<file path="src/rtl/pkg_frame_if.sv">
// Word-in / byte-out link bundle for pkg_frame.
// Carries the chip-packet word stream with its done pulse and the byte-wide valid/ready transmit side.
// slave is the frame block's view; master is the view of whoever drives the words and sinks the bytes.
interface pkg_frame_if;
  logic [15:0] pchip_d;
  logic        pchip_vld;
  logic        pchip_done;
  logic [7:0]  tx_d;
  logic        tx_vld;
  logic        tx_rdy;

  modport master (
    output pchip_d, pchip_vld, tx_rdy,
    input  pchip_done, tx_d, tx_vld
  );

  modport slave (
    input  pchip_d, pchip_vld, tx_rdy,
    output pchip_done, tx_d, tx_vld
  );
endinterface

</file>
<file path="src/rtl/pkg_frame.sv">
// pkg_frame: sink for the packet-chip push stage.
// Words are buffered in a FIFO, and a 16-bit checksum is appended to each frame.
// The buffered words are sent out high byte first on a byte-wide valid/ready link.
module pkg_frame #(
  parameter int FIFO_AW = 8
) (
  input  logic        clk_sys,
  input  logic        rst_n,
  input  logic [19:0] chip_len,
  pkg_frame_if.slave  pif,
  output logic [15:0] frame_cnt,
  output logic        err_sync,
  output logic        err_proto
);
  localparam int DEPTH = 1 << FIFO_AW;
  localparam logic [FIFO_AW:0] FULL_CNT = (FIFO_AW+1)'(DEPTH);
  localparam logic [15:0] SYNC = 16'h5331;

  typedef enum logic [1:0] {I_HDR, I_BODY, I_CSUM} in_state_t;
  typedef enum logic [1:0] {O_IDLE, O_RD, O_HI, O_LO} out_state_t;

  logic [15:0] in_reg;
  logic        pend;
  in_state_t   in_state, in_state_next;
  logic [12:0] len, len_next, wcnt, wcnt_next, len_sample;
  logic [15:0] sum, sum_next, wr_data;
  logic        consume, sync_err, wr_en, rd_en, frame_done;

  logic [15:0]        mem [0:DEPTH-1];
  logic [FIFO_AW-1:0] wr_ptr, rd_ptr;
  logic [FIFO_AW:0]   count;
  logic               full, empty;
  logic [15:0]        rd_q, out_reg;
  out_state_t         out_state, out_state_next;
  logic [7:0]         tx_byte;
  logic               tx_valid;

  // Only the low 12 bits of chip_len carry a length; the upper bits are folded away here.
  logic unused_len_hi;
  assign unused_len_hi = ^chip_len[19:12];

  assign full       = (count == FULL_CNT);
  assign empty      = (count == '0);
  assign len_sample = (chip_len[11:0] == 12'd0) ? 13'd4096 : {1'b0, chip_len[11:0]};

  assign pif.pchip_done = consume;
  assign pif.tx_d       = tx_byte;
  assign pif.tx_vld     = tx_valid;

  // Input holding register: a new word is taken only when none is pending, otherwise it is a protocol error.
  always_ff @(posedge clk_sys or negedge rst_n) begin
    if (!rst_n) begin
      in_reg    <= '0;
      pend      <= 1'b0;
      err_proto <= 1'b0;
    end else begin
      if (pif.pchip_vld && pend) err_proto <= 1'b1;
      if (pif.pchip_vld && !pend) begin
        in_reg <= pif.pchip_d;
        pend   <= 1'b1;
      end else if (consume) begin
        pend <= 1'b0;
      end
    end
  end

  // Input FSM state, frame length, word count, running sum and the sticky/frame counters.
  always_ff @(posedge clk_sys or negedge rst_n) begin
    if (!rst_n) begin
      in_state  <= I_HDR;
      len       <= '0;
      wcnt      <= '0;
      sum       <= '0;
      err_sync  <= 1'b0;
      frame_cnt <= '0;
    end else begin
      in_state <= in_state_next;
      len      <= len_next;
      wcnt     <= wcnt_next;
      sum      <= sum_next;
      if (sync_err)   err_sync  <= 1'b1;
      if (frame_done) frame_cnt <= frame_cnt + 16'd1;
    end
  end

  // Input FSM decode: header check, body accumulation and checksum insertion.
  always_comb begin
    in_state_next = in_state;
    len_next      = len;
    wcnt_next     = wcnt;
    sum_next      = sum;
    consume       = 1'b0;
    sync_err      = 1'b0;
    wr_en         = 1'b0;
    wr_data       = in_reg;
    frame_done    = 1'b0;
    case (in_state)
      I_HDR: begin
        if (pend) begin
          if (in_reg == SYNC) begin
            if (!full) begin
              wr_en         = 1'b1;
              consume       = 1'b1;
              len_next      = len_sample;
              sum_next      = SYNC;
              wcnt_next     = 13'd1;
              in_state_next = I_BODY;
            end
          end else begin
            // A stray word is acknowledged so the producer does not stall, but it is never buffered.
            consume  = 1'b1;
            sync_err = 1'b1;
          end
        end
      end
      I_BODY: begin
        if (pend && !full) begin
          wr_en     = 1'b1;
          consume   = 1'b1;
          sum_next  = sum + in_reg;
          wcnt_next = wcnt + 13'd1;
          if (wcnt + 13'd1 == len + 13'd3) in_state_next = I_CSUM;
        end
      end
      I_CSUM: begin
        // Any word that is already pending waits here untouched until the header state sees it.
        if (!full) begin
          wr_en         = 1'b1;
          wr_data       = sum;
          frame_done    = 1'b1;
          in_state_next = I_HDR;
        end
      end
      default: in_state_next = I_HDR;
    endcase
  end

  // FIFO pointers and occupancy; write and read callers already honour full/empty.
  always_ff @(posedge clk_sys or negedge rst_n) begin
    if (!rst_n) begin
      wr_ptr <= '0;
      rd_ptr <= '0;
      count  <= '0;
    end else begin
      if (wr_en) wr_ptr <= wr_ptr + FIFO_AW'(1);
      if (rd_en) rd_ptr <= rd_ptr + FIFO_AW'(1);
      case ({wr_en, rd_en})
        2'b10:   count <= count + (FIFO_AW+1)'(1);
        2'b01:   count <= count - (FIFO_AW+1)'(1);
        default: count <= count;
      endcase
    end
  end

  // FIFO storage with registered read, kept reset-free so it maps onto block RAM.
  always_ff @(posedge clk_sys) begin
    if (wr_en) mem[wr_ptr] <= wr_data;
    if (rd_en) rd_q <= mem[rd_ptr];
  end

  // Output FSM state and the word being serialized.
  always_ff @(posedge clk_sys or negedge rst_n) begin
    if (!rst_n) begin
      out_state <= O_IDLE;
      out_reg   <= '0;
    end else begin
      out_state <= out_state_next;
      if (out_state == O_RD) out_reg <= rd_q;
    end
  end

  // Output FSM decode: fetch one word, then hold each byte until the sink takes it.
  always_comb begin
    out_state_next = out_state;
    rd_en          = 1'b0;
    tx_valid       = 1'b0;
    tx_byte        = 8'h00;
    case (out_state)
      O_IDLE: begin
        if (!empty) begin
          rd_en          = 1'b1;
          out_state_next = O_RD;
        end
      end
      O_RD: out_state_next = O_HI;
      O_HI: begin
        tx_valid = 1'b1;
        tx_byte  = out_reg[15:8];
        if (pif.tx_rdy) out_state_next = O_LO;
      end
      O_LO: begin
        tx_valid = 1'b1;
        tx_byte  = out_reg[7:0];
        if (pif.tx_rdy) out_state_next = O_IDLE;
      end
      default: out_state_next = O_IDLE;
    endcase
  end
endmodule

</file>
<file path="src/flat_wrapper.sv">
// flat-port wrapper written by rule: the top's interface ports become plain ports
module pkg_frame_flat 
#(
  parameter int FIFO_AW = 8
)
  (clk_sys, rst_n, chip_len, frame_cnt, err_sync, err_proto, pif_pchip_d, pif_pchip_vld, pif_tx_rdy, pif_pchip_done, pif_tx_d, pif_tx_vld);
  pkg_frame_if pif_i ();
  input  logic clk_sys;
  input  logic rst_n;
  input  logic [19:0] chip_len;
  output logic [15:0] frame_cnt;
  output logic err_sync;
  output logic err_proto;
  input wire logic [$bits(pif_i.pchip_d)-1:0] pif_pchip_d;
  input wire logic [$bits(pif_i.pchip_vld)-1:0] pif_pchip_vld;
  input wire logic [$bits(pif_i.tx_rdy)-1:0] pif_tx_rdy;
  output wire logic [$bits(pif_i.pchip_done)-1:0] pif_pchip_done;
  output wire logic [$bits(pif_i.tx_d)-1:0] pif_tx_d;
  output wire logic [$bits(pif_i.tx_vld)-1:0] pif_tx_vld;
  assign pif_i.pchip_d = pif_pchip_d;
  assign pif_i.pchip_vld = pif_pchip_vld;
  assign pif_i.tx_rdy = pif_tx_rdy;
  assign pif_pchip_done = pif_i.pchip_done;
  assign pif_tx_d = pif_i.tx_d;
  assign pif_tx_vld = pif_i.tx_vld;
  pkg_frame #(.FIFO_AW(FIFO_AW)) u_core (.clk_sys(clk_sys), .rst_n(rst_n), .chip_len(chip_len), .pif(pif_i), .frame_cnt(frame_cnt), .err_sync(err_sync), .err_proto(err_proto));
endmodule
</file>
<file path="config.mk">
export PLATFORM = ihp-sg13g2
export DESIGN_NAME = pkg_frame_flat
export DESIGN_NICKNAME = d
export VERILOG_FILES = /design/src/rtl/pkg_frame_if.sv /design/src/rtl/pkg_frame.sv /design/src/flat_wrapper.sv
export SDC_FILE = /design/constraint.sdc
export NUM_CORES = 2
export LEC_CHECK = 0
export ABC_AREA = 1
export BUFFER_PORTS_ARGS = -buffer_cell sg13g2_buf_2
export CORE_MARGIN = 20
export CORE_UTILIZATION = 55
export DETAILED_ROUTE_END_ITERATION = 10
export HOLD_SLACK_MARGIN = 0.15
export PLACE_DENSITY = 0.85
export SYNTH_ARGS = -nofsm -noshare
export SYNTH_HDL_FRONTEND = slang
export SYNTH_SLANG_ARGS = --single-unit
</file>
<file path="constraint.sdc">
create_clock -name clk_sys -period 4.6 [get_ports clk_sys]
set_input_delay 0.69 -clock clk_sys [delete_from_list [all_inputs] [get_ports clk_sys]]
set_output_delay 0.69 -clock clk_sys [all_outputs]
set_load 0.005 [all_outputs]
</file>
Word level (Yosys, flattened, before mapping). Memories as Yosys holds them, arrays and structs flattened. A register that Yosys moved wholly into a read port is not among the register bits. Index checks and enable logic that the tools add are counted.

Memories: 1. Word-level logic and storage cells: 105. Output and inout port bits: 28. Flip-flop bits (word level): 122. RAM bits: 4096. Input bits: 40.

Bitwise logic cells: 1. $add $sub $neg: 8. Equality and inequality tests: 19. Reductions and logical operators: 17. Multiplexer cells: 45.

Memory list: u_core.mem (words 256, width 16, read ports 1, clocked after Yosys merged registers in 1, wr ports 1, RTL line pkg_frame.sv:29) `logic [15:0] mem [0:DEPTH-1];`.

Operator list (count): 2-to-1 mux 16 bit (6); 2-to-1 mux 13 bit (5); one-hot mux 16 bit (2 select lines) (1); one-hot mux 13 bit (2 select lines) (1); 2-to-1 mux 2 bit (9); one-hot mux 9 bit (2 select lines) (1); 2-to-1 mux 1 bit (17); adder 16 x 1 -> 16 bit (second input constant) (1); adder 16 bit (1); adder 8 x 1 -> 8 bit (second input constant) (2); == test 16 x 15 -> 1 bit (second input constant) (1); one-hot mux 8 bit (2 select lines) (1); adder 13 x 1 -> 13 bit (second input constant) (1); adder 13 x 2 -> 13 bit (second input constant) (1); == test 13 bit (1); zero test 12 bit (1); inequality test 2 bit (second input constant) (5); adder 9 x 1 -> 9 bit (second input constant) (1); == test 9 bit (second input constant) (1); zero test 9 bit (1); subtractor 9 x 1 -> 9 bit (second input constant) (1); == test 2 bit (second input constant) (4); inequality test 2 x 1 -> 1 bit (second input constant) (4); one-hot mux 2 bit (4 select lines) (1); 14 further kinds (22).

Depth between registers and ports, before layout.
Word-level depth: 7. Mapped depth: 22. Depth with buffers taken out: 20.

Worst setup path after synthesis. Ideal clock, no wire load.

Path kind: reg2reg. From: register u_core.count[6]. To: register u_core.count[7]. Cell stages (with the launch flop): 22. Arrival time: 1.782 ns. Clock period less this slack: 1.906 ns. Data required time: 4.476 ns. Setup slack: 2.694 ns. Path buffers: 4. Library setup time: 0.124 ns. Cells stage by stage: dfrbpq_1 > buf_8 > nor2_2 > nand3_1 > nor4_2 > nand2_2 > nand2_2 > nor2_2 > and2_2 > buf_16 > nor2_2 > buf_8 > nand2_2 > buf_8 > nand2_1 > nor2b_2 > nand2_1 > o21ai_1 > nand3b_1 > nand2_1 > xor2_1 > a21oi_1.

Word-level cells in the longest chain between the ends: 7. Elaborated cells between the ends (all ways): 17. Those cells by class: add/sub: 2; eq/ne: 3; mux: 8; reduce/logical: 4.

Ends and longest elaborated chain: start: declaration (RTL line pkg_frame.sv:31) `logic [FIFO_AW:0] count;`; start signal: assignment (RTL line pkg_frame.sv:148) `2'b10: count <= count + (FIFO_AW+1)'(1);`; start signal: assignment (RTL line pkg_frame.sv:149) `2'b01: count <= count - (FIFO_AW+1)'(1);`; start signal: assignment (RTL line pkg_frame.sv:150) `default: count <= count;`; == test 9 bit (RTL line pkg_frame.sv:42) `assign full = (count == FULL_CNT);`; 2-to-1 mux 1 bit or zero test 1 bit (tied branches); 2-to-1 mux 1 bit or logical AND 1 bit (tied branches) (RTL line pkg_frame.sv:100, pkg_frame.sv:117); 2-to-1 mux 1 bit, on equally long branches (RTL line pkg_frame.sv:99, pkg_frame.sv:117); one-hot mux 1 bit (3 select lines) (RTL line pkg_frame.sv:97) `case (in_state)`; == test 2 x 1 -> 1 bit or == test 2 bit (tied branches) (RTL line pkg_frame.sv:147) `case ({wr_en, rd_en})`; one-hot mux 9 bit (2 select lines) or nonzero test 2 bit (tied branches).

Several ways; a longest one is shown, not always the timed one. A chain may end at the register's enable or synchronous reset.

==> reports/summary.txt <==
failing checks = fanout limit
post-route insts no fill = 28100
FP Rows = 214
Lkg Pwr = 17100 nW
Initial Util = 0.554
Worst-path clk slew = 0.03 ns
final hold vios = 0
total gr overflow = 0
crit-path cells = inv_1 -> nor2_1 -> inv_1 -> buf_2 -> nor2b_1 -> nor4_1 -> nor4_1 -> nor3_1 -> nor3_1 -> o21ai_1 -> and2_1 -> a22oi_1
worst vdd ir = 0.0283 V
Iteration-0 DRC Markers = 17500
worst-case clock skew = 0.0305 ns
Root Buffer = buf_16
Tmin final = 4.51 ns
worst-path fanout max = 8
H-tree depth = 7
setup tns final = 0 ns
CP Data Arrival Time = 4.92 ns
global-route wire length before repair = 1360000 um
layout cell share with drive strength beyond 1 = 0.0400
final worst path period share = 0.981
GRT Total Usage = 0.158
RePlAce Congestion = 0.533
hold path start = u_core.mem[44][12]
CTS tree = built
HPWL after DPL = 687000 um
CP max-delay cell = inv_1
Skew-Pair Late Insertion Delay = 0.56 ns
Ys Warns = 1
largest stage delay on the critical path = 0.98 ns
Sw Share = 0.292
Final Setup Violations = 0
synthesized area = 364000 um^2
Horiz. Die Dim = 854 um
Reg with most FFs = u_core.mem
Worst R2R Path Depth = 12
Slew HR = 0.303
Cell Int Power = 0.0805 W
max FFs per register = 4096
number of global-route vias before repair = 173000
core box area = 658000 um^2
Hold Path Stages = 2
Setup Crit Path Kind = flop to flop
Syn-to-layout area delta = 18.4%
outcome = finished, violations left
Pre-antenna DRT Iters = 5
commonest non-fill, non-tap cells in the layout = nand2_1, o21ai_1, dfrbpq_1
# nets final = 28100
most common cell after layout, fill and taps aside = nand2_1
tap cell count = 0
Vias = 184000
CTS sink cnt = 4234
die footprint = 729000 um^2
Net Switching = 0.0332 W
worst-margin pin slew = 1.75 ns
Post-DRT Antenna Nets = 0
clk buf depth = 5
Worst Path Required = 5.01 ns
final WL = 934000 um
Final WS setup = 0.0886 ns
TritonCTS Buffers = 727
DRC Markers = 0
Synth Instances = 22300
cell area power density = 264 nW/um^2
initial antenna violation count = 9
placed insts = 27300
worst r2r src = u_core.rd_ptr[1]
largest net degree at the start of global routing = 17
max cap viols = 0
FMAX = 222 MHz
number of synthesized register bits = 4234
max-fanout violation count = 8
Crit. End Element = flop
Syn Area/Cell = 16.3 um^2
clock network power share = 0.310
register area share after synthesis = 0.569
wire per inst = 33.2 um
CP Launch Type = flop
IO Port Bufs = 59
Core Util, Final = 0.656
Comb power frac = 0.246
via density per instance = 6.56
synth unique cells = 36
chip height = 854 um
unrepaired setup endpoints after global routing = no
min-delay worst type = flop to flop
I/O pins = 68
total power = 0.114 W
max-slew violations = 0
sequential fraction of design power = 0.443
crit path from = u_core.rd_ptr[1]
pre-CTS WS = 0.282 ns
==> Yosys cell counts, drive strengths merged <==
master  count  area share
nand4      28     0.00084
nand2    5164        0.10
dfrbpq   4234        0.57
nand3    2047       0.051
nand3b     15     0.00052
and2       31     0.00078
xor2       16     0.00064
a21oi     788       0.020
a21o       53      0.0018
a221oi    210      0.0084
nor4       35      0.0011
or3         4     0.00014
mux2       30      0.0015
a22oi     403       0.012
tiehi       1    0.000020
nor2      254      0.0051
inv       235      0.0035
o21ai    4526        0.11
nor2b      70      0.0018
nor3       53      0.0014
and3        4     0.00014
or2         3    0.000075
xnor2      53      0.0021
nand2b   1633       0.041
buf      2422       0.062
==> logic make-up (layout without fill, tap and decap cells) <==
kind of cell / after synthesis / after routing / synth area share
AOI/OAI and AO/OA: 5980 / 5980 / 0.155
xor gates and xnor gates: 69 / 69 / 0.00275
buffers and inverters: 2657 / 4331 / 0.0655
DFF: 4234 / 4234 / 0.569
muxes: 30 / 30 / 0.00149
other: 1 / 4136 / 0.0000199
and+or+nand+nor: 9341 / 9341 / 0.206
==> cell type report <==
| class | count | area (um^2) |
|---|---|---|
| Timing Repair Buffer | 3349 | 25900 |
| Fill cell | 29600 | 227000 |
| Tie cell | 4112 | 29800 |
| Multi-Input combinational cell | 15400 | 133000 |
| Inverter | 235 | 1290 |
| Sequential cell | 4234 | 207000 |
| Clock inverter | 2 | 18.1 |
| Antenna cell | 24 | 131 |
| Clock buffer | 745 | 33800 |
==> timing repair <==
action                                 CTS  global route
hold buffers                            29             0
resized for setup                        0             1
setup buffers                            0             0
setup endpoints to repair                0             2
endpoints found under the hold margin   31             0
==> path summary, 6_finish.rpt <==
check	end	slack (ns)
max in group asynchronous	u_core.len[8]	3.14
max reg2reg	u_core.rd_q[12]	0.09
min reg2reg	u_core.mem[44][12]	0.28
max	u_core.rd_q[12]	0.09
min	u_core.mem[44][12]	0.28
min in group asynchronous	u_core.sum[15]	0.50
==> worst max-delay path: cells and delay by family (launching register included) <==
| kind | cells | cell delay (ns) |
|---|---|---|
| simple gates | 7 | 2.00 |
| buf+inv | 3 | 1.72 |
| compound gates | 2 | 0.18 |
| flops | 1 | 0.45 |
==> power by group through the flow <==
| stage | clock (W) | sequential (W) | combinational (W) |
|---|---|---|---|
| after floorplan | 0 | 0.0507 | 0.0145 |
| after global placement | 0 | 0.0508 | 0.0263 |
| after detailed placement | 0 | 0.0508 | 0.0267 |
| after CTS | 0.0350 | 0.0504 | 0.0271 |
| after global routing | 0.0364 | 0.0504 | 0.0299 |
| final | 0.0353 | 0.0504 | 0.0280 |
==> through the flow <==
step | hold WS [ns] | cell area, um^2
3_5_place_dp | 0.278 | 397000
2_1_floorplan | 0.265 | 394000
4_1_cts | 0.269 | 431000
5_1_grt | 0.237 | 431000
6_report | 0.282 | 431000
3_3_place_gp | 0.271 | 397000
==> layer usage <==
layer / wire, um / track usage / up-vias / share of wire
Metal1: - / - / 85900 / -
Metal2: 418000 / 0.367 / 86200 / 0.45
Metal3: 399000 / 0.247 / 12000 / 0.43
Metal4: 110000 / 0.0311 / 442 / 0.12
Metal5: 6490 / 0.00207 / - / 0.0070
(Power assumes the default switching activity.)
